This run uses the ASAP7 PDK with modified .lib files. The gates' delay, capacitance and power values were changed, so the results differ from those of the original ASAP7. The other PDK files (.lef, .gds, wire RC) are unchanged.

$ cat config.mk
export PLATFORM = asap7
export DESIGN_NAME = hazard_unit_flat
export DESIGN_NICKNAME = d
export VERILOG_FILES = /design/src/rtl/hazard_unit_if.sv /design/src/rtl/hazard_unit.sv /design/src/flat_wrapper.sv
export SDC_FILE = /design/constraint.sdc
export NUM_CORES = 1
export LEC_CHECK = 0
export BC_NLDM_LIB_FILES = /design/modified/asap7sc7p5t_AO_RVT_FF_nldm_211120.lib /design/modified/asap7sc7p5t_INVBUF_RVT_FF_nldm_220122.lib /design/modified/asap7sc7p5t_OA_RVT_FF_nldm_211120.lib /design/modified/asap7sc7p5t_SIMPLE_RVT_FF_nldm_211120.lib /design/modified/asap7sc7p5t_SEQ_RVT_FF_nldm_220123.lib
export BUFFER_PORTS_ARGS = -buffer_cell BUFx2_ASAP7_75t_R
export CAP_MARGIN = 20
export CORE_ASPECT_RATIO = 1.1
export CORE_UTILIZATION = 35
export CORNER = BC
export DETAILED_ROUTE_END_ITERATION = 8
export GPL_ROUTABILITY_DRIVEN = 0
export PLACE_DENSITY = 0.92
export SLEW_MARGIN = 20
export SYNTH_ARGS = -nofsm -noshare
export SYNTH_HDL_FRONTEND = slang
export SYNTH_SLANG_ARGS = --single-unit
export TNS_END_PERCENT = 30
$ cat constraint.sdc
# times in ps, capacitances in fF
create_clock -name clk -period 160 [get_ports clk]
set_input_delay 16 -clock clk [delete_from_list [all_inputs] [get_ports clk]]
set_output_delay 16 -clock clk [all_outputs]
set_load 3 [all_outputs]
$ cat src/rtl/hazard_unit_if.sv
// +---------------------------------------------------------------------------+
// | hazard_unit_if : pipeline-register taps and hazard controls               |
// | Rev 1.0                                                                   |
// +---------------------------------------------------------------------------+
`default_nettype none

interface hazard_unit_if #(
  parameter int CNT_W = 32
);
  logic [4:0]       Rs1_D, Rs2_D;
  logic [4:0]       Rs1_E, Rs2_E, Rd_E;
  logic             RegWrite_E;
  logic [1:0]       ResultSrc_E;
  logic             PCSrc_E;
  logic [4:0]       Rd_M;
  logic             RegWrite_M;
  logic [4:0]       Rd_W;
  logic             RegWrite_W;
  logic             mem_busy;
  logic             Stall_F, Stall_D, Stall_E, Stall_M;
  logic             Flush_D, Flush_E;
  logic [1:0]       ForwardA_E, ForwardB_E;
  logic [CNT_W-1:0] stall_cnt, flush_cnt, wait_cnt;

  modport master (
    output Rs1_D, Rs2_D, Rs1_E, Rs2_E, Rd_E, RegWrite_E, ResultSrc_E, PCSrc_E,
           Rd_M, RegWrite_M, Rd_W, RegWrite_W, mem_busy,
    input  Stall_F, Stall_D, Stall_E, Stall_M, Flush_D, Flush_E,
           ForwardA_E, ForwardB_E, stall_cnt, flush_cnt, wait_cnt
  );

  modport slave (
    input  Rs1_D, Rs2_D, Rs1_E, Rs2_E, Rd_E, RegWrite_E, ResultSrc_E, PCSrc_E,
           Rd_M, RegWrite_M, Rd_W, RegWrite_W, mem_busy,
    output Stall_F, Stall_D, Stall_E, Stall_M, Flush_D, Flush_E,
           ForwardA_E, ForwardB_E, stall_cnt, flush_cnt, wait_cnt
  );
endinterface

`default_nettype wire

$ cat src/rtl/hazard_unit.sv
// +---------------------------------------------------------------------------+
// | hazard_unit : stall/flush/forward control for the five-stage RV64I core   |
// | Optional: HAZARD_PERF_CNT_EN enables saturating performance counters.     |
// | Rev 1.0                                                                   |
// +---------------------------------------------------------------------------+
`default_nettype none

module hazard_unit #(
  parameter int REDIRECT_CYCLES = 1,
  parameter int CNT_W           = 32
) (
  input  wire logic    clk,
  input  wire logic    rst_n,
  hazard_unit_if.slave hz
);

  localparam logic [2:0] c_RELOAD = 3'(REDIRECT_CYCLES - 1);

  typedef enum logic [1:0] {
    RUN      = 2'd0,
    MEM_WAIT = 2'd1,
    REDIRECT = 2'd2
  } state_t;

  state_t     r_state, w_state_next;
  logic [2:0] r_redir_cnt, w_redir_cnt_next;
  logic       w_lw_stall;
  logic       w_freeze, w_stall_fd, w_flush_d, w_flush_e, w_lw_bubble;

  // Memory stage wins over Writeback; x0 is hardwired and never forwarded.
  assign hz.ForwardA_E = (hz.RegWrite_M && hz.Rd_M != 5'd0 && hz.Rd_M == hz.Rs1_E) ? 2'b10 :
                         (hz.RegWrite_W && hz.Rd_W != 5'd0 && hz.Rd_W == hz.Rs1_E) ? 2'b01 : 2'b00;
  assign hz.ForwardB_E = (hz.RegWrite_M && hz.Rd_M != 5'd0 && hz.Rd_M == hz.Rs2_E) ? 2'b10 :
                         (hz.RegWrite_W && hz.Rd_W != 5'd0 && hz.Rd_W == hz.Rs2_E) ? 2'b01 : 2'b00;

  assign w_lw_stall = hz.RegWrite_E && hz.ResultSrc_E == 2'b01 && hz.Rd_E != 5'd0 &&
                      (hz.Rd_E == hz.Rs1_D || hz.Rd_E == hz.Rs2_D);

  always_ff @(posedge clk or negedge rst_n) begin
    if (!rst_n) begin
      r_state     <= RUN;
      r_redir_cnt <= 3'd0;
    end else begin
      r_state     <= w_state_next;
      r_redir_cnt <= w_redir_cnt_next;
    end
  end

  always_comb begin
    w_state_next     = r_state;
    w_redir_cnt_next = r_redir_cnt;
    w_freeze         = 1'b0;
    w_stall_fd       = 1'b0;
    w_flush_d        = 1'b0;
    w_flush_e        = 1'b0;
    w_lw_bubble      = 1'b0;
    if (hz.mem_busy) begin
      // A freeze inside REDIRECT keeps both the state and the countdown.
      w_freeze = 1'b1;
      if (r_state != REDIRECT) w_state_next = MEM_WAIT;
    end else if (r_state == REDIRECT) begin
      w_flush_d = 1'b1;
      if (hz.PCSrc_E) begin
        w_flush_e        = 1'b1;
        w_redir_cnt_next = c_RELOAD;
      end else begin
        w_redir_cnt_next = r_redir_cnt - 3'd1;
        if (r_redir_cnt <= 3'd1) w_state_next = RUN;
      end
    end else begin
      w_state_next = RUN;
      if (hz.PCSrc_E) begin
        w_flush_d = 1'b1;
        w_flush_e = 1'b1;
        if (REDIRECT_CYCLES > 1) begin
          w_state_next     = REDIRECT;
          w_redir_cnt_next = c_RELOAD;
        end
      end else if (w_lw_stall) begin
        w_stall_fd  = 1'b1;
        w_flush_e   = 1'b1;
        w_lw_bubble = 1'b1;
      end
    end
  end

  // Controls are forced low while reset is asserted, regardless of inputs.
  assign hz.Stall_F = rst_n & (w_freeze | w_stall_fd);
  assign hz.Stall_D = rst_n & (w_freeze | w_stall_fd);
  assign hz.Stall_E = rst_n & w_freeze;
  assign hz.Stall_M = rst_n & w_freeze;
  assign hz.Flush_D = rst_n & w_flush_d;
  assign hz.Flush_E = rst_n & w_flush_e;

`ifdef HAZARD_PERF_CNT_EN
  logic [CNT_W-1:0] r_stall_cnt, r_flush_cnt, r_wait_cnt;

  always_ff @(posedge clk or negedge rst_n) begin
    if (!rst_n) begin
      r_stall_cnt <= '0;
      r_flush_cnt <= '0;
      r_wait_cnt  <= '0;
    end else begin
      if (w_lw_bubble && r_stall_cnt != '1) r_stall_cnt <= r_stall_cnt + CNT_W'(1);
      if (w_flush_d   && r_flush_cnt != '1) r_flush_cnt <= r_flush_cnt + CNT_W'(1);
      if (w_freeze    && r_wait_cnt  != '1) r_wait_cnt  <= r_wait_cnt  + CNT_W'(1);
    end
  end

  assign hz.stall_cnt = r_stall_cnt;
  assign hz.flush_cnt = r_flush_cnt;
  assign hz.wait_cnt  = r_wait_cnt;
`else
  assign hz.stall_cnt = '0;
  assign hz.flush_cnt = '0;
  assign hz.wait_cnt  = '0;
`endif

endmodule

`default_nettype wire

$ cat src/flat_wrapper.sv
// flat-port wrapper written by rule: the top's interface ports become plain ports
module hazard_unit_flat 
#(
  parameter int REDIRECT_CYCLES = 1,
  parameter int CNT_W           = 32
)
  (clk, rst_n, hz_Rs1_D, hz_Rs2_D, hz_Rs1_E, hz_Rs2_E, hz_Rd_E, hz_RegWrite_E, hz_ResultSrc_E, hz_PCSrc_E, hz_Rd_M, hz_RegWrite_M, hz_Rd_W, hz_RegWrite_W, hz_mem_busy, hz_Stall_F, hz_Stall_D, hz_Stall_E, hz_Stall_M, hz_Flush_D, hz_Flush_E, hz_ForwardA_E, hz_ForwardB_E, hz_stall_cnt, hz_flush_cnt, hz_wait_cnt);
  hazard_unit_if #(.CNT_W(CNT_W)) hz_i ();
  input  wire logic clk;
  input  wire logic rst_n;
  input wire logic [$bits(hz_i.Rs1_D)-1:0] hz_Rs1_D;
  input wire logic [$bits(hz_i.Rs2_D)-1:0] hz_Rs2_D;
  input wire logic [$bits(hz_i.Rs1_E)-1:0] hz_Rs1_E;
  input wire logic [$bits(hz_i.Rs2_E)-1:0] hz_Rs2_E;
  input wire logic [$bits(hz_i.Rd_E)-1:0] hz_Rd_E;
  input wire logic [$bits(hz_i.RegWrite_E)-1:0] hz_RegWrite_E;
  input wire logic [$bits(hz_i.ResultSrc_E)-1:0] hz_ResultSrc_E;
  input wire logic [$bits(hz_i.PCSrc_E)-1:0] hz_PCSrc_E;
  input wire logic [$bits(hz_i.Rd_M)-1:0] hz_Rd_M;
  input wire logic [$bits(hz_i.RegWrite_M)-1:0] hz_RegWrite_M;
  input wire logic [$bits(hz_i.Rd_W)-1:0] hz_Rd_W;
  input wire logic [$bits(hz_i.RegWrite_W)-1:0] hz_RegWrite_W;
  input wire logic [$bits(hz_i.mem_busy)-1:0] hz_mem_busy;
  output wire logic [$bits(hz_i.Stall_F)-1:0] hz_Stall_F;
  output wire logic [$bits(hz_i.Stall_D)-1:0] hz_Stall_D;
  output wire logic [$bits(hz_i.Stall_E)-1:0] hz_Stall_E;
  output wire logic [$bits(hz_i.Stall_M)-1:0] hz_Stall_M;
  output wire logic [$bits(hz_i.Flush_D)-1:0] hz_Flush_D;
  output wire logic [$bits(hz_i.Flush_E)-1:0] hz_Flush_E;
  output wire logic [$bits(hz_i.ForwardA_E)-1:0] hz_ForwardA_E;
  output wire logic [$bits(hz_i.ForwardB_E)-1:0] hz_ForwardB_E;
  output wire logic [$bits(hz_i.stall_cnt)-1:0] hz_stall_cnt;
  output wire logic [$bits(hz_i.flush_cnt)-1:0] hz_flush_cnt;
  output wire logic [$bits(hz_i.wait_cnt)-1:0] hz_wait_cnt;
  assign hz_i.Rs1_D = hz_Rs1_D;
  assign hz_i.Rs2_D = hz_Rs2_D;
  assign hz_i.Rs1_E = hz_Rs1_E;
  assign hz_i.Rs2_E = hz_Rs2_E;
  assign hz_i.Rd_E = hz_Rd_E;
  assign hz_i.RegWrite_E = hz_RegWrite_E;
  assign hz_i.ResultSrc_E = hz_ResultSrc_E;
  assign hz_i.PCSrc_E = hz_PCSrc_E;
  assign hz_i.Rd_M = hz_Rd_M;
  assign hz_i.RegWrite_M = hz_RegWrite_M;
  assign hz_i.Rd_W = hz_Rd_W;
  assign hz_i.RegWrite_W = hz_RegWrite_W;
  assign hz_i.mem_busy = hz_mem_busy;
  assign hz_Stall_F = hz_i.Stall_F;
  assign hz_Stall_D = hz_i.Stall_D;
  assign hz_Stall_E = hz_i.Stall_E;
  assign hz_Stall_M = hz_i.Stall_M;
  assign hz_Flush_D = hz_i.Flush_D;
  assign hz_Flush_E = hz_i.Flush_E;
  assign hz_ForwardA_E = hz_i.ForwardA_E;
  assign hz_ForwardB_E = hz_i.ForwardB_E;
  assign hz_stall_cnt = hz_i.stall_cnt;
  assign hz_flush_cnt = hz_i.flush_cnt;
  assign hz_wait_cnt = hz_i.wait_cnt;
  hazard_unit #(.REDIRECT_CYCLES(REDIRECT_CYCLES), .CNT_W(CNT_W)) u_core (.clk(clk), .rst_n(rst_n), .hz(hz_i));
endmodule
$ cat asap7_excerpts/config.mk
# Some lines of asap7/config.mk
# A value set with ?= is a default, which the design's own settings replace.
export DONT_USE_CELLS          = *x1p*_ASAP7* *xp*_ASAP7*
export DONT_USE_CELLS          += SDF* ICG*
export IO_PLACER_H             ?= M4
export IO_PLACER_V             ?= M5
export PLACE_DENSITY ?= 0.60
export MIN_ROUTING_LAYER       ?= M2
export MIN_CLK_ROUTING_LAYER   ?= M4
export MAX_ROUTING_LAYER       ?= M7
$ cat asap7_excerpts/tech.lef
# Some lines of asap7/lef/asap7_tech_1x_201209.lef
LAYER M2
  TYPE ROUTING ;
  DIRECTION HORIZONTAL ;
  WIDTH 0.018 ;
  PITCH 0.045 0.036 ;
END M2
LAYER M3
  TYPE ROUTING ;
  DIRECTION VERTICAL ;
  PITCH 0.036 ;
  WIDTH 0.018 ;
END M3
LAYER M4
  TYPE ROUTING ;
  DIRECTION HORIZONTAL ;
  PITCH 0.048 ;
  WIDTH 0.024 ;
END M4
LAYER M5
  TYPE ROUTING ;
  DIRECTION VERTICAL ;
  PITCH 0.048 ;
  WIDTH 0.024 ;
END M5
LAYER M6
  TYPE ROUTING ;
  DIRECTION HORIZONTAL ;
  PITCH 0.064 ;
  WIDTH 0.032 ;
END M6
LAYER M7
  TYPE ROUTING ;
  DIRECTION VERTICAL ;
  PITCH 0.064 ;
  WIDTH 0.032 ;
  TYPE ROUTING ;
  DIRECTION VERTICAL ;
END M7
# Some lines of asap7/lef/asap7sc7p5t_28_R_1x_220121a.lef
SITE asap7sc7p5t
  CLASS CORE ;
  SIZE 0.054 BY 0.270 ;
END asap7sc7p5t
$ cat asap7_excerpts/setRC.tcl
# Some lines of asap7/setRC.tcl
# kohm/um and fF/um, for estimates until the routed wires are extracted.
set_layer_rc -layer M2 -resistance 4.62311E-02 -capacitance 1.84542E-01
set_layer_rc -layer M3 -resistance 3.63251E-02 -capacitance 1.53955E-01
set_layer_rc -layer M4 -resistance 2.03083E-02 -capacitance 1.89434E-01
set_layer_rc -layer M5 -resistance 1.93005E-02 -capacitance 1.71593E-01
set_layer_rc -layer M6 -resistance 1.18619E-02 -capacitance 1.76146E-01
set_layer_rc -layer M7 -resistance 1.25311E-02 -capacitance 1.47030E-01
set_wire_rc -signal -resistance 3.23151E-02 -capacitance 1.73323E-01
set_wire_rc -clock -resistance 5.13971E-02 -capacitance 1.44549E-01
$ cat asap7_excerpts/modified/cells.lib
/* modified .lib: these are not the original PDK's values */
/* Excerpt of the modified library that the flow read. Cells: for some kinds of gate, the type with
   the most total area after synthesis (run 1). It also covers part of the worst setup path after
   synthesis (run 1). Some of that path's arcs have their delay table, with only the index points
   near the path's slews and loads. Of an arc's conditions, only those that set its delay on the
   path are kept. The other tables are samples, cut to their first index points. All files have the
   units and conditions of the first. Everything else is left out. */
/* /design/modified/asap7sc7p5t_AO_RVT_FF_nldm_211120.lib (modified) */
library (asap7sc7p5t_AO_RVT_FF_nldm_211120) {
  delay_model : table_lookup;
  capacitive_load_unit (1,ff);
  leakage_power_unit : "1pW";
  time_unit : "1ps";
  voltage_unit : "1V";
  input_threshold_pct_fall : 50;
  input_threshold_pct_rise : 50;
  nom_voltage : 0.77;
  output_threshold_pct_fall : 50;
  output_threshold_pct_rise : 50;
  slew_lower_threshold_pct_fall : 10;
  slew_lower_threshold_pct_rise : 10;
  slew_upper_threshold_pct_fall : 90;
  slew_upper_threshold_pct_rise : 90;
  lu_table_template (delay_template_7x7_x1) {
    variable_1 : input_net_transition;
    variable_2 : total_output_net_capacitance;
  }
  cell (AO21x2_ASAP7_75t_R) {
    area : 0.10206;
    leakage_power () {
      value : 127.358;
    }
    pin (Y) {
      direction : output;
      function : "(A1 * A2) + (B)";
      max_capacitance : 92.16;
      timing () {
        related_pin : "A1";
        timing_sense : positive_unate;
        timing_type : combinational;
        cell_rise (delay_template_7x7_x1) {
          index_1 ("10, 20, 40");
          index_2 ("2.88, 5.76");
          values ( \
            "22.1255, 27.3516", \
            "24.2126, 29.4406", \
            "27.3342, 32.6688" \
          );
        }
      }
    }
    pin (A1) {
      direction : input;
      capacitance : 0.669206;
    }
    pin (A2) {
      direction : input;
      capacitance : 0.686403;
    }
    pin (B) {
      direction : input;
      capacitance : 0.686676;
    }
  }
}
/* /design/modified/asap7sc7p5t_INVBUF_RVT_FF_nldm_220122.lib (modified) */
library (asap7sc7p5t_INVBUF_RVT_FF_nldm_211120) {
  lu_table_template (delay_template_7x7_x1) {
    variable_1 : input_net_transition;
    variable_2 : total_output_net_capacitance;
  }
  power_lut_template (power_template_7x7_x1) {
    variable_1 : input_transition_time;
    variable_2 : total_output_net_capacitance;
  }
  cell (BUFx2_ASAP7_75t_R) {
    area : 0.0729;
    leakage_power () {
      value : 111.333;
    }
    pin (Y) {
      direction : output;
      function : "A";
      max_capacitance : 92.16;
      timing () {
        related_pin : "A";
        timing_sense : positive_unate;
        timing_type : combinational;
        cell_rise (delay_template_7x7_x1) {
          index_1 ("5, 10, 20, 40");
          index_2 ("2.88, 5.76, 11.52");
          values ( \
            "15.7516, 20.0168, 28.0872", \
            "17.3492, 21.6169, 29.6859", \
            "20.1762, 24.4331, 32.5009", \
            "24.1114, 28.3823, 36.5271" \
          );
        }
      }
      internal_power () {
        related_pin : "A";
        rise_power (power_template_7x7_x1) {
          index_1 ("5, 10");
          index_2 ("1.44, 2.88");
          values ( \
            "0.166727, 0.174336", \
            "0.161737, 0.168362" \
          );
        }
      }
    }
    pin (A) {
      direction : input;
      capacitance : 0.767466;
    }
  }
  cell (INVx1_ASAP7_75t_R) {
    area : 0.04374;
    leakage_power () {
      value : 22.8313;
    }
    pin (Y) {
      direction : output;
      function : "!A";
      max_capacitance : 46.08;
      timing () {
        related_pin : "A";
        timing_sense : negative_unate;
        timing_type : combinational;
        cell_rise (delay_template_7x7_x1) {
          index_1 ("5, 10");
          index_2 ("0.72, 1.44");
          values ( \
            "4.27289, 5.8976", \
            "5.48885, 7.2811" \
          );
        }
      }
    }
    pin (A) {
      direction : input;
      capacitance : 0.615344;
    }
  }
}
/* /design/modified/asap7sc7p5t_OA_RVT_FF_nldm_211120.lib (modified) */
library (asap7sc7p5t_OA_RVT_FF_nldm_211120) {
  lu_table_template (delay_template_7x7_x1) {
    variable_1 : input_net_transition;
    variable_2 : total_output_net_capacitance;
  }
  cell (OA21x2_ASAP7_75t_R) {
    area : 0.10206;
    leakage_power () {
      value : 112.473;
    }
    pin (Y) {
      direction : output;
      function : "(A1 * B) + (A2 * B)";
      max_capacitance : 92.16;
      timing () {
        related_pin : "A1";
        timing_sense : positive_unate;
        timing_type : combinational;
        cell_rise (delay_template_7x7_x1) {
          index_1 ("5, 10");
          index_2 ("1.44, 2.88");
          values ( \
            "13.2553, 15.4", \
            "14.4939, 16.6391" \
          );
        }
      }
    }
    pin (A1) {
      direction : input;
      capacitance : 0.847149;
    }
    pin (A2) {
      direction : input;
      capacitance : 0.888431;
    }
    pin (B) {
      direction : input;
      capacitance : 0.87176;
    }
  }
}
/* /design/modified/asap7sc7p5t_SIMPLE_RVT_FF_nldm_211120.lib (modified) */
library (asap7sc7p5t_SIMPLE_RVT_FF_nldm_250407) {
  lu_table_template (delay_template_7x7) {
    variable_1 : input_net_transition;
    variable_2 : total_output_net_capacitance;
  }
  power_lut_template (power_template_7x7) {
    variable_1 : input_transition_time;
    variable_2 : total_output_net_capacitance;
  }
  cell (AND4x1_ASAP7_75t_R) {
    area : 0.10206;
    cell_leakage_power : 56.5896;
    leakage_power () {
      value : 56.5896;
    }
    pin (Y) {
      direction : output;
      function : "(A * B * C * D)";
      max_capacitance : 46.08;
      timing () {
        related_pin : "A";
        timing_sense : positive_unate;
        timing_type : combinational;
        cell_rise (delay_template_7x7) {
          index_1 ("5, 10, 20");
          index_2 ("0.72, 1.44, 2.88");
          values ( \
            "24.1736, 27.8379, 33.989", \
            "25.6437, 29.3064, 35.4421", \
            "28.9345, 32.5806, 38.6978" \
          );
        }
      }
      internal_power () {
        related_pin : "D";
        rise_power (power_template_7x7) {
          index_1 ("5, 10");
          index_2 ("0.72, 1.44");
          values ( \
            "0.326131, 0.332309", \
            "0.317749, 0.323809" \
          );
        }
      }
    }
    pin (A) {
      direction : input;
      capacitance : 0.611559;
    }
    pin (B) {
      direction : input;
      capacitance : 0.570889;
    }
    pin (C) {
      direction : input;
      capacitance : 0.569263;
    }
    pin (D) {
      direction : input;
      capacitance : 0.585952;
    }
  }
  cell (NAND2x1_ASAP7_75t_R) {
    area : 0.08748;
    cell_leakage_power : 61.3392;
    leakage_power () {
      value : 61.3392;
    }
    pin (Y) {
      direction : output;
      function : "(!A) + (!B)";
      max_capacitance : 46.08;
      timing () {
        related_pin : "A";
        timing_sense : negative_unate;
        timing_type : combinational;
        cell_rise (delay_template_7x7) {
          index_1 ("20, 40, 80");
          index_2 ("0.72, 1.44");
          values ( \
            "14.999, 17.9229", \
            "20.1209, 23.8786", \
            "27.6051, 32.534" \
          );
        }
      }
    }
    pin (A) {
      direction : input;
      capacitance : 1.45662;
    }
    pin (B) {
      direction : input;
      capacitance : 1.45874;
    }
  }
  cell (OR5x1_ASAP7_75t_R) {
    area : 0.11664;
    cell_leakage_power : 71.9971;
    leakage_power () {
      value : 71.9971;
    }
    pin (Y) {
      direction : output;
      function : "(A) + (B) + (C) + (D) + (E)";
      max_capacitance : 46.08;
      timing () {
        related_pin : "D";
        timing_sense : positive_unate;
        timing_type : combinational;
        cell_fall (delay_template_7x7) {
          index_1 ("5, 10");
          index_2 ("0.72, 1.44, 2.88");
          values ( \
            "41.2505, 45.473, 52.3318", \
            "42.4919, 46.7168, 53.558" \
          );
        }
      }
    }
    pin (A) {
      direction : input;
      capacitance : 0.5333;
    }
    pin (B) {
      direction : input;
      capacitance : 0.491129;
    }
    pin (C) {
      direction : input;
      capacitance : 0.489246;
    }
    pin (D) {
      direction : input;
      capacitance : 0.489627;
    }
    pin (E) {
      direction : input;
      capacitance : 0.52795;
    }
  }
  cell (TIELOx1_ASAP7_75t_R) {
    area : 0.04374;
    cell_leakage_power : 1.43888;
    leakage_power () {
      value : 1.43888;
    }
    pin (L) {
      direction : output;
      function : "0";
    }
  }
  cell (XNOR2x2_ASAP7_75t_R) {
    area : 0.16038;
    cell_leakage_power : 151.278;
    leakage_power () {
      value : 151.278;
    }
    pin (Y) {
      direction : output;
      function : "(A * B) + (!A * !B)";
      max_capacitance : 92.16;
      internal_power () {
        related_pin : "B";
        rise_power (power_template_7x7) {
          index_1 ("5, 10");
          index_2 ("1.44, 2.88, 5.76");
          values ( \
            "1.16595, 1.18435, 1.19996", \
            "1.15481, 1.17211, 1.18868" \
          );
        }
      }
    }
    pin (A) {
      direction : input;
      capacitance : 1.29869;
    }
    pin (B) {
      direction : input;
      capacitance : 1.21721;
    }
  }
  cell (XOR2x2_ASAP7_75t_R) {
    area : 0.16038;
    pin (Y) {
      direction : output;
      function : "(A * !B) + (!A * B)";
      max_capacitance : 92.16;
      timing () {
        related_pin : "B";
        timing_sense : negative_unate;
        timing_type : combinational;
        when : "A";
        cell_fall (delay_template_7x7) {
          index_1 ("5, 10, 20");
          index_2 ("1.44, 2.88");
          values ( \
            "20.4698, 22.7534", \
            "21.4498, 23.735", \
            "23.0582, 25.3495" \
          );
        }
      }
    }
    pin (A) {
      direction : input;
      capacitance : 1.19499;
    }
    pin (B) {
      direction : input;
      capacitance : 1.29809;
    }
  }
}
# results with the modified .lib
== After elaboration in Yosys (flattened, before gate mapping) ==
Cells that the tools add are included.

* Input port bits: 44
* Logic and storage cells: 58
* Flip-flop bits (word level): 5
* Output and inout bits: 106

* Muxes and demuxes: 21
* Equal/unequal tests: 12
* Reductions and logical operators: 15
* $add $sub $neg: 1
* Bitwise operators: 6
* Magnitude comparators: 1

{| class="wikitable"
|+ Operators by type and width
! cell !! number
|-
| 5-bit equality test || 6
|-
| 5-bit nonzero test || 3
|-
| 2-bit 2-to-1 mux || 7
|-
| 1-bit 2-to-1 mux || 13
|-
| 1-bit logical AND || 9
|-
| 3-bit != test (second input constant) || 2
|-
| 1-bit bitwise AND || 4
|-
| 3-bit by 1-bit <= comparator with 1-bit output (second input constant) || 1
|-
| 3-bit 2-to-1 mux || 1
|-
| 3-bit AND reduction || 1
|-
| 3-bit by 1-bit subtractor with 3-bit output (second input constant) || 1
|-
| 2-bit by 1-bit equality test with 1-bit output (second input constant) || 1
|-
| 2-bit equality test (second input constant) || 1
|-
| 2-bit by 1-bit != test with 1-bit output (second input constant) || 1
|-
| 2-bit != test (second input constant) || 1
|-
| 2-bit AND reduction || 1
|-
| 1-bit logical OR || 1
|-
| 1-bit NOT || 1
|-
| 1-bit OR || 1
|}

== Longest topological paths before layout ==
Gate-level depths: netlist (run 1).

* Depth after elaboration: 10
* Gate-level depth with buffers: 5
* Mapped depth without buffers: 4

== Least setup slack after synthesis (run 1) ==
No wires, ideal clock.

* Path type: input -> output
* Start: input port hz_Rs2_D[2]
* End: output port hz_Stall_F
* Path slack: 1.1 ps
* Path buffers: 1
* Data arrival time: 142.9 ps
* Required time: 144.0 ps
* Stages on the path: 5
* Path through: XOR2x2 -> OR5x1 -> NAND2x1 -> AO21x2 -> BUFx2

* Longest elaborated chain between the ends: 9

{| class="wikitable"
|+ Ends and longest elaborated chain
! what !! line !! source
|-
| start: declaration || flat_wrapper.sv:12 || <nowiki>input wire logic [$bits(hz_i.Rs2_D)-1:0] hz_Rs2_D;</nowiki>
|-
| 5-bit equality test || hazard_unit.sv:37 || <nowiki>(hz.Rd_E == hz.Rs1_D || hz.Rd_E == hz.Rs2_D);</nowiki>
|-
| 1-bit logical OR || hazard_unit.sv:37 ||
|-
| 1-bit logical AND || hazard_unit.sv:36 || <nowiki>assign w_lw_stall = hz.RegWrite_E && hz.ResultSrc_E == 2'b01 && hz.Rd_E != 5'd0 &&</nowiki>
|-
| 1-bit 2-to-1 mux (4 in a row) || -- ||
|-
| 1-bit OR || -- ||
|-
| 1-bit bitwise AND || -- ||
|-
| end: declaration || flat_wrapper.sv:24 || <nowiki>output wire logic [$bits(hz_i.Stall_F)-1:0] hz_Stall_F;</nowiki>
|}

No other way between the ends.

== Worst setup path in the final report (run 1) ==
* Start: input port hz_Rs2_D[3]
* End: output port hz_Stall_D

* Longest elaborated chain between the ends: 9

{| class="wikitable"
|+ Ends and longest elaborated chain
! what !! line !! source
|-
| 5-bit equality test || hazard_unit.sv:37 ||
|-
| 1-bit logical OR || hazard_unit.sv:37 ||
|-
| 1-bit logical AND || hazard_unit.sv:36 ||
|-
| 1-bit 2-to-1 mux (4 in a row) || -- ||
|-
| 1-bit OR || hazard_unit.sv:89 || <nowiki>assign hz.Stall_D = rst_n & (w_freeze | w_stall_fd);</nowiki>
|-
| 1-bit bitwise AND || hazard_unit.sv:89 ||
|-
| end: declaration || flat_wrapper.sv:25 || <nowiki>output wire logic [$bits(hz_i.Stall_D)-1:0] hz_Stall_D;</nowiki>
|}

No other way between the ends.

== The excerpt's cells in the synthesized netlist (run 1) ==
{| class="wikitable"
|+ Instances and area
! library cell !! number !! area (µm²)
|-
| BUFx2 || 98 || 7.144
|-
| XNOR2x2 || 20 || 3.208
|-
| XOR2x2 || 9 || 1.443
|-
| AND4x1 || 4 || 0.408
|-
| OR5x1 || 3 || 0.350
|-
| NAND2x1 || 3 || 0.262
|-
| AO21x2 || 2 || 0.204
|-
| OA21x2 || 2 || 0.204
|-
| INVx1 || 4 || 0.175
|-
| TIELOx1 || 1 || 0.044
|-
| other types (6) || 12 || 1.254
|-
| total || 158 || 14.697
|}

== Cell delays on the worst setup path before layout (run 1) ==
No wires, ideal clock.

* Path type: input -> output
* Input arrival: 16.0 ps

{| class="wikitable"
|+ Arc by arc
! library cell !! arc !! edge in and out !! input slew (ps) !! fanout !! load (fF) !! arc delay (ps) !! arrival at the output (ps)
|-
| XOR2x2 || B to Y || rise to fall || 0.0 || 1 || 0.49 || 18.0 || 34.0
|-
| OR5x1 || D to Y || fall to fall || 6.6 || 1 || 1.41 || 45.7 || 79.7
|-
| NAND2x1 || A to Y || fall to rise || 20.2 || 2 || 1.34 || 17.6 || 97.2
|-
| AO21x2 || A1 to Y || rise to rise || 19.5 || 2 || 3.77 || 25.7 || 122.9
|-
| BUFx2 || A to Y || rise to rise || 18.5 || 1 || 3.00 || 19.9 || 142.9
|}

* Data arrival time: 142.9 ps
* Required time: 144.0 ps
* Path slack: 1.1 ps

# results with the modified .lib
==> results of run 1 <==
-- final timing paths --
check | endpoint | startpoint
worst max-delay path | hz_Stall_D | hz_Rs2_D[3]
worst min-delay path | hz_Flush_D | hz_PCSrc_E
-- metal layers --
metal  routed length (um)  vias up  share of wire
M1                      -      417              -
M2                    104      480           0.28
M3                    164      173           0.44
M4                     76       65           0.20
M5                     32        0          0.085
M6                      0        0              0
M7                      0        -              0
-- cell type report --
class	count	area [um2]
Fill cell	205	21.6
Timing Repair Buffer	57	4.86
Multi-Input combinational cell	55	7.33
Inverter	4	0.175
Tie cell	96	4.20
Tap cell	48	1.40
-- layout by cell type, fill, tap and decap left out --
| master | Yosys | routed |
|---|---|---|
| AND3x1 | 3 | 3 |
| BUFx4f | 0 | 2 |
| BUFx12f | 0 | 2 |
| BUFx6f | 0 | 1 |
| AND2x2 | 3 | 3 |
| XOR2x2 | 9 | 9 |
| NAND2x1 | 3 | 3 |
| BUFx3 | 0 | 11 |
| OR5x1 | 3 | 3 |
| TIELOx1 | 1 | 96 |
| AND5x1 | 2 | 2 |
| BUFx2 | 98 | 41 |
| INVx1 | 4 | 4 |
| AO21x2 | 2 | 2 |
| OA21x2 | 2 | 2 |
| XOR2x1 | 1 | 1 |
| AOI21x1 | 1 | 1 |
| XNOR2x2 | 20 | 20 |
| AND4x1 | 4 | 4 |
| OR4x1 | 2 | 2 |
-- power breakdown --
part           switching [mW]  internal [mW]  leakage (nW)
sequential                  0              0             0
clock                       0              0             0
combinational          0.0944         0.0638          10.8
-- metrics by stage --
| step | setup slack [ps] | setup TNS [ps] | hold slack, ps | util |
|---|---|---|---|---|
| global route | -9.85 | -34.8 | 82.0 | 0.454 |
| detailed placement | -14.6 | -42.8 | 80.4 | 0.438 |
| CTS | -8.92 | -22.5 | 80.4 | 0.448 |
| finish | -7.33 | -19.2 | 80.4 | 0.454 |
| global placement | -13.0 | -38.0 | 80.7 | 0.438 |
| floorplan | 1.13 | 0 | 52.5 | - |
-- cells by family after synthesis --
kind of cell,count (synthesis),share of synthesized area
xor gates and xnor gates,30,0.328
buffers and inverters,102,0.498
other,1,0.00298
and+or+nand+nor,20,0.135
AOI/OAI and AO/OA,5,0.0357
-- worst max-delay path: stages --
cell	delay, ps
BUFx3	11
XOR2x2	20
OR5x1	46
NAND2x1	18
AO21x2	23
BUFx3	17
-- cells in the mapped netlist, drive strengths merged --
| cell type | instances |
|---|---|
| OA21 | 2 |
| AO21 | 2 |
| AND4 | 4 |
| NAND2 | 3 |
| OR4 | 2 |
| TIELO | 1 |
| XNOR2 | 20 |
| AOI21 | 1 |
| AND5 | 2 |
| INV | 4 |
| XOR2 | 10 |
| AND3 | 3 |
| OR5 | 3 |
| AND2 | 3 |
| BUF | 98 |
-- repair_timing --
action                                  CTS  global route
gates resized for setup                  16             6
endpoints found under the setup margin    4             5
gates cloned                              0             0
setup buffers                             0             0
pin swaps                                12             5
==> results.toml, run 1 <==
[grt]
grt_first_pass_wirelength_um = 544
grt_max_degree = 5
gr-total-overflow = 0
grt_usage = 0.0593
top_usage_layer = "M3"
grt_use_m2 = 0.0922
grt_use_m3 = 0.123
grt_pass1_vias = 1204
use_m4 = 0.0544

[hold_path]
hold_path_depth = 3
hold_class = "in -> out"

[power_and_ir_drop]
ir_worst_vdd_mv = 0.818
fin_total_pwr_mw = 0.158
cellLeakagePower_nw = 10.8
power_density_mw_per_mm2 = 8800

[sta]
finalMaxSlewViolations = 0
period_needed_ps = 167
worst_pin_slew_ps = 23.3
rsz0062_at_grt = "true"
postLayoutSetupSlackWorst_ps = -7.33
period_share = 1.05
relSlewSlack = 0.927
fmax_mhz = 5980
hold_viol = 0
setup_violations = 4

[yosys]
syn-cell-area_um2 = 14.7
yosysWarnings = 1
yosys.area.top_type = "BUFx2"
yosysTopAreaCellShare = 0.486
synth.area.top_cells = "BUFx2, XNOR2x2, XOR2x2, AND4x1, OR5x1"
yosysSeqAreaShare = 0
synth.avg_cell_area_um2 = 0.0930
postSynthCellCount = 158
ys_types = 16

[drt]
drt_iter0_markers = 1
num_vias = 1135
wl_um = 377
viasPerCell = 4.37
drc = 0
drt-wirelength-per-cell_um = 1.45
drt.antenna.violating_nets = 0
firstDrtPassIters = 2

[place]
placed_cell_area_um2 = 17.3
dpl.hpwl_um = 362
io_buffers = 53
dp.cells = 260

[final_layout]
syn_to_final_growth_pct = 22.2
regArea_um2 = 0
drive_gt1_frac = 0.439
antennaDiodeCount = 0
final_cell_area_um2 = 18.0
nets = 258
flops_and_latches = 0
n_clock_buffer = 0
stdcell_count = 260

[worst_setup_path]
crit_path_max_fanout = 2
cp-end-kind = "output pin"
arrival_ps = 151
start_kind = "input port"
path_class = "in -> out"
critical_path_required_ps = 144

[run_status]
status = "finished with violations"
violations = "setup timing"

[die]
initial_core_util = 0.372
core_region_area_um2 = 39.5
die_width_um = 8.18
rows = 24
die_h_um = 8.80
die_area_um2 = 71.9
ioPinCount = 150

[job]
maxCapViolations = 0

[cts]
hold_buffers = 0
(Power assumes the default switching activity.)
==> run 2: changes to the inputs <==
- MAX_ROUTING_LAYER: not set -> M5
# results with the modified .lib
==> run 2 against run 1 <==
  * The run still ends with setup timing unresolved
  * First-iteration DRC count did not move
  * Critical path depth stayed put
  * Combinational power hardly changed
  * Highest routed layer unchanged
  * Flip-flop and latch count did not move
  * Largest power group unchanged
  * Hold slack got worse by 0.091 ps
  * Setup slack improved by 0.39 ps
  * Non-clock buffer count unchanged
  * Core utilization increased by 0.074 points
  * Final area grew 0.16%
==> results.toml, run 2 (synthesized netlist as in run 1, its figures left out) <==
[run_status]
status = "finished with violations"
violations = "setup timing"

[final_layout]
nets = 258
regArea_um2 = 0
layout_common_cells = "TIELOx1, BUFx2, XNOR2x2"
drive_gt1_frac = 0.439
layout_commonest_cell = "TIELOx1"
flops_and_latches = 0
n_clock_buffer = 0
stdcell_count = 260
final_core_util = 0.455
final_cell_area_um2 = 18.0
antennaDiodeCount = 0
syn_to_final_growth_pct = 22.4

[sta]
postLayoutSetupSlackWorst_ps = -6.95
period_needed_ps = 167
finalMaxSlewViolations = 0
relSlewSlack = 0.926
worst_pin_slew_ps = 23.8
period_share = 1.04
rsz0062_at_grt = "true"
fmax_mhz = 5990
tns_ps = -17.8
hold_viol = 0
setup_violations = 4

[drt]
drt-m2-wl_um = 117
firstDrtPassIters = 2
wl_um = 380
dr_wl_m3_um = 165
drt-wirelength-per-cell_um = 1.46
drt.antenna.violating_nets = 0
viasPerCell = 4.32
drt_iter0_markers = 1
drc = 0
wl_m4_um = 63
num_vias = 1124

[power_and_ir_drop]
switchingPower_mw = 0.0940
internal_power_mw = 0.0640
clockPowerShare = 0
power.share.switching = 0.595
cellLeakagePower_nw = 10.9
ir_worst_vdd_mv = 0.808
power_density_mw_per_mm2 = 8790
combPwrFrac = 1.000
seqPwrFrac = 0

[worst_setup_path]
crit_buf_inv = 2
path_cells = "BUFx12f > XOR2x2 > OR5x1 > NAND2x1 > AO21x2 > BUFx3"
path_delay_family = "simple AND/OR/NAND/NOR gates"
arrival_ps = 151
path_class = "in -> out"
crit_path_top_delay_cell = "OR5x1"
crit_path_max_fanout = 3
start_kind = "input port"
critical_path_required_ps = 144
cp-end-kind = "output pin"
crit_path_max_incr_delay_ps = 47

[die]
initial_core_util = 0.372
core_region_area_um2 = 39.5
die_area_um2 = 71.9
ioPinCount = 150
die_width_um = 8.18
die_h_um = 8.80
rows = 24

[grt]
grt_first_pass_wirelength_um = 531
gr-total-overflow = 0
grt_pass1_vias = 1197
grt_max_degree = 5
grt_usage = 0.0761

[place]
pre_cts_ws_ps = -14.1
io_buffers = 53
dpl.hpwl_um = 364
dp.cells = 260
placed_cell_area_um2 = 17.3

[hold_path]
hold_class = "in -> out"

[job]
maxCapViolations = 0

[cts]
hold_buffers = 0
==> run 2: changes by cell type in the layout (fill, tap and decap cells not counted) <==
| cell | delta |
|---|---|
| BUFx4f | -1 |
| BUFx6f | +1 |
==> run 2: tightest hold or removal path, cell delays in order <==
cell    delay (ps)
BUFx2           12
AND3x1          17
BUFx2           19
==> run 2: cell type report <==
| type | count | area (um2) |
|---|---|---|
| Fill cell | 214 | 21.5 |
| Multi-Input combinational cell | 55 | 7.33 |
| Timing Repair Buffer | 57 | 4.88 |
| Tie cell | 96 | 4.20 |
| Tap cell | 48 | 1.40 |
| Inverter | 4 | 0.175 |
==> run 2: worst paths after layout <==
check	start	end	slack, ps	cells past startpoint
worst max-delay path	hz_Rd_E[3]	hz_Stall_D	-7	6
worst min-delay path	hz_PCSrc_E	hz_Flush_D	80	3
==> run 2: power groups by stage <==
| stage | combinational [mW] | sequential [mW] | clock, mW |
|---|---|---|---|
| finish | 0.158 | 0 | 0 |
| global route | 0.164 | 0 | 0 |
| CTS | 0.153 | 0 | 0 |
| detailed placement | 0.150 | 0 | 0 |
| global placement | 0.149 | 0 | 0 |
| floorplan | 0.155 | 0 | 0 |
==> run 2: layer usage <==
metal | vias to the layer above | global-route usage | part of all wire
M1 | 417 | - | -
M2 | 467 | 0.107 | 0.31
M3 | 177 | 0.122 | 0.43
M4 | 63 | 0.0341 | 0.17
M5 | 0 | 0.0217 | 0.084
M6 | 0 | - | 0
M7 | - | - | 0
==> run 2: timing repair <==
| item | in CTS | in global routing |
|---|---|---|
| setup endpoints to repair | 4 | 5 |
| resized for setup | 16 | 7 |
| pin swaps | 11 | 5 |
| hold endpoints to repair | 0 | 0 |
| setup buffers | 0 | 0 |
==> run 2: through the flow <==
step / total power, mW / hold WS [ps]
2_1_floorplan: 0.155 / 52.5
3_3_place_gp: 0.149 / 80.7
3_5_place_dp: 0.150 / 80.7
4_1_cts: 0.153 / 80.7
5_1_grt: 0.164 / 81.6
6_report: 0.158 / 80.3
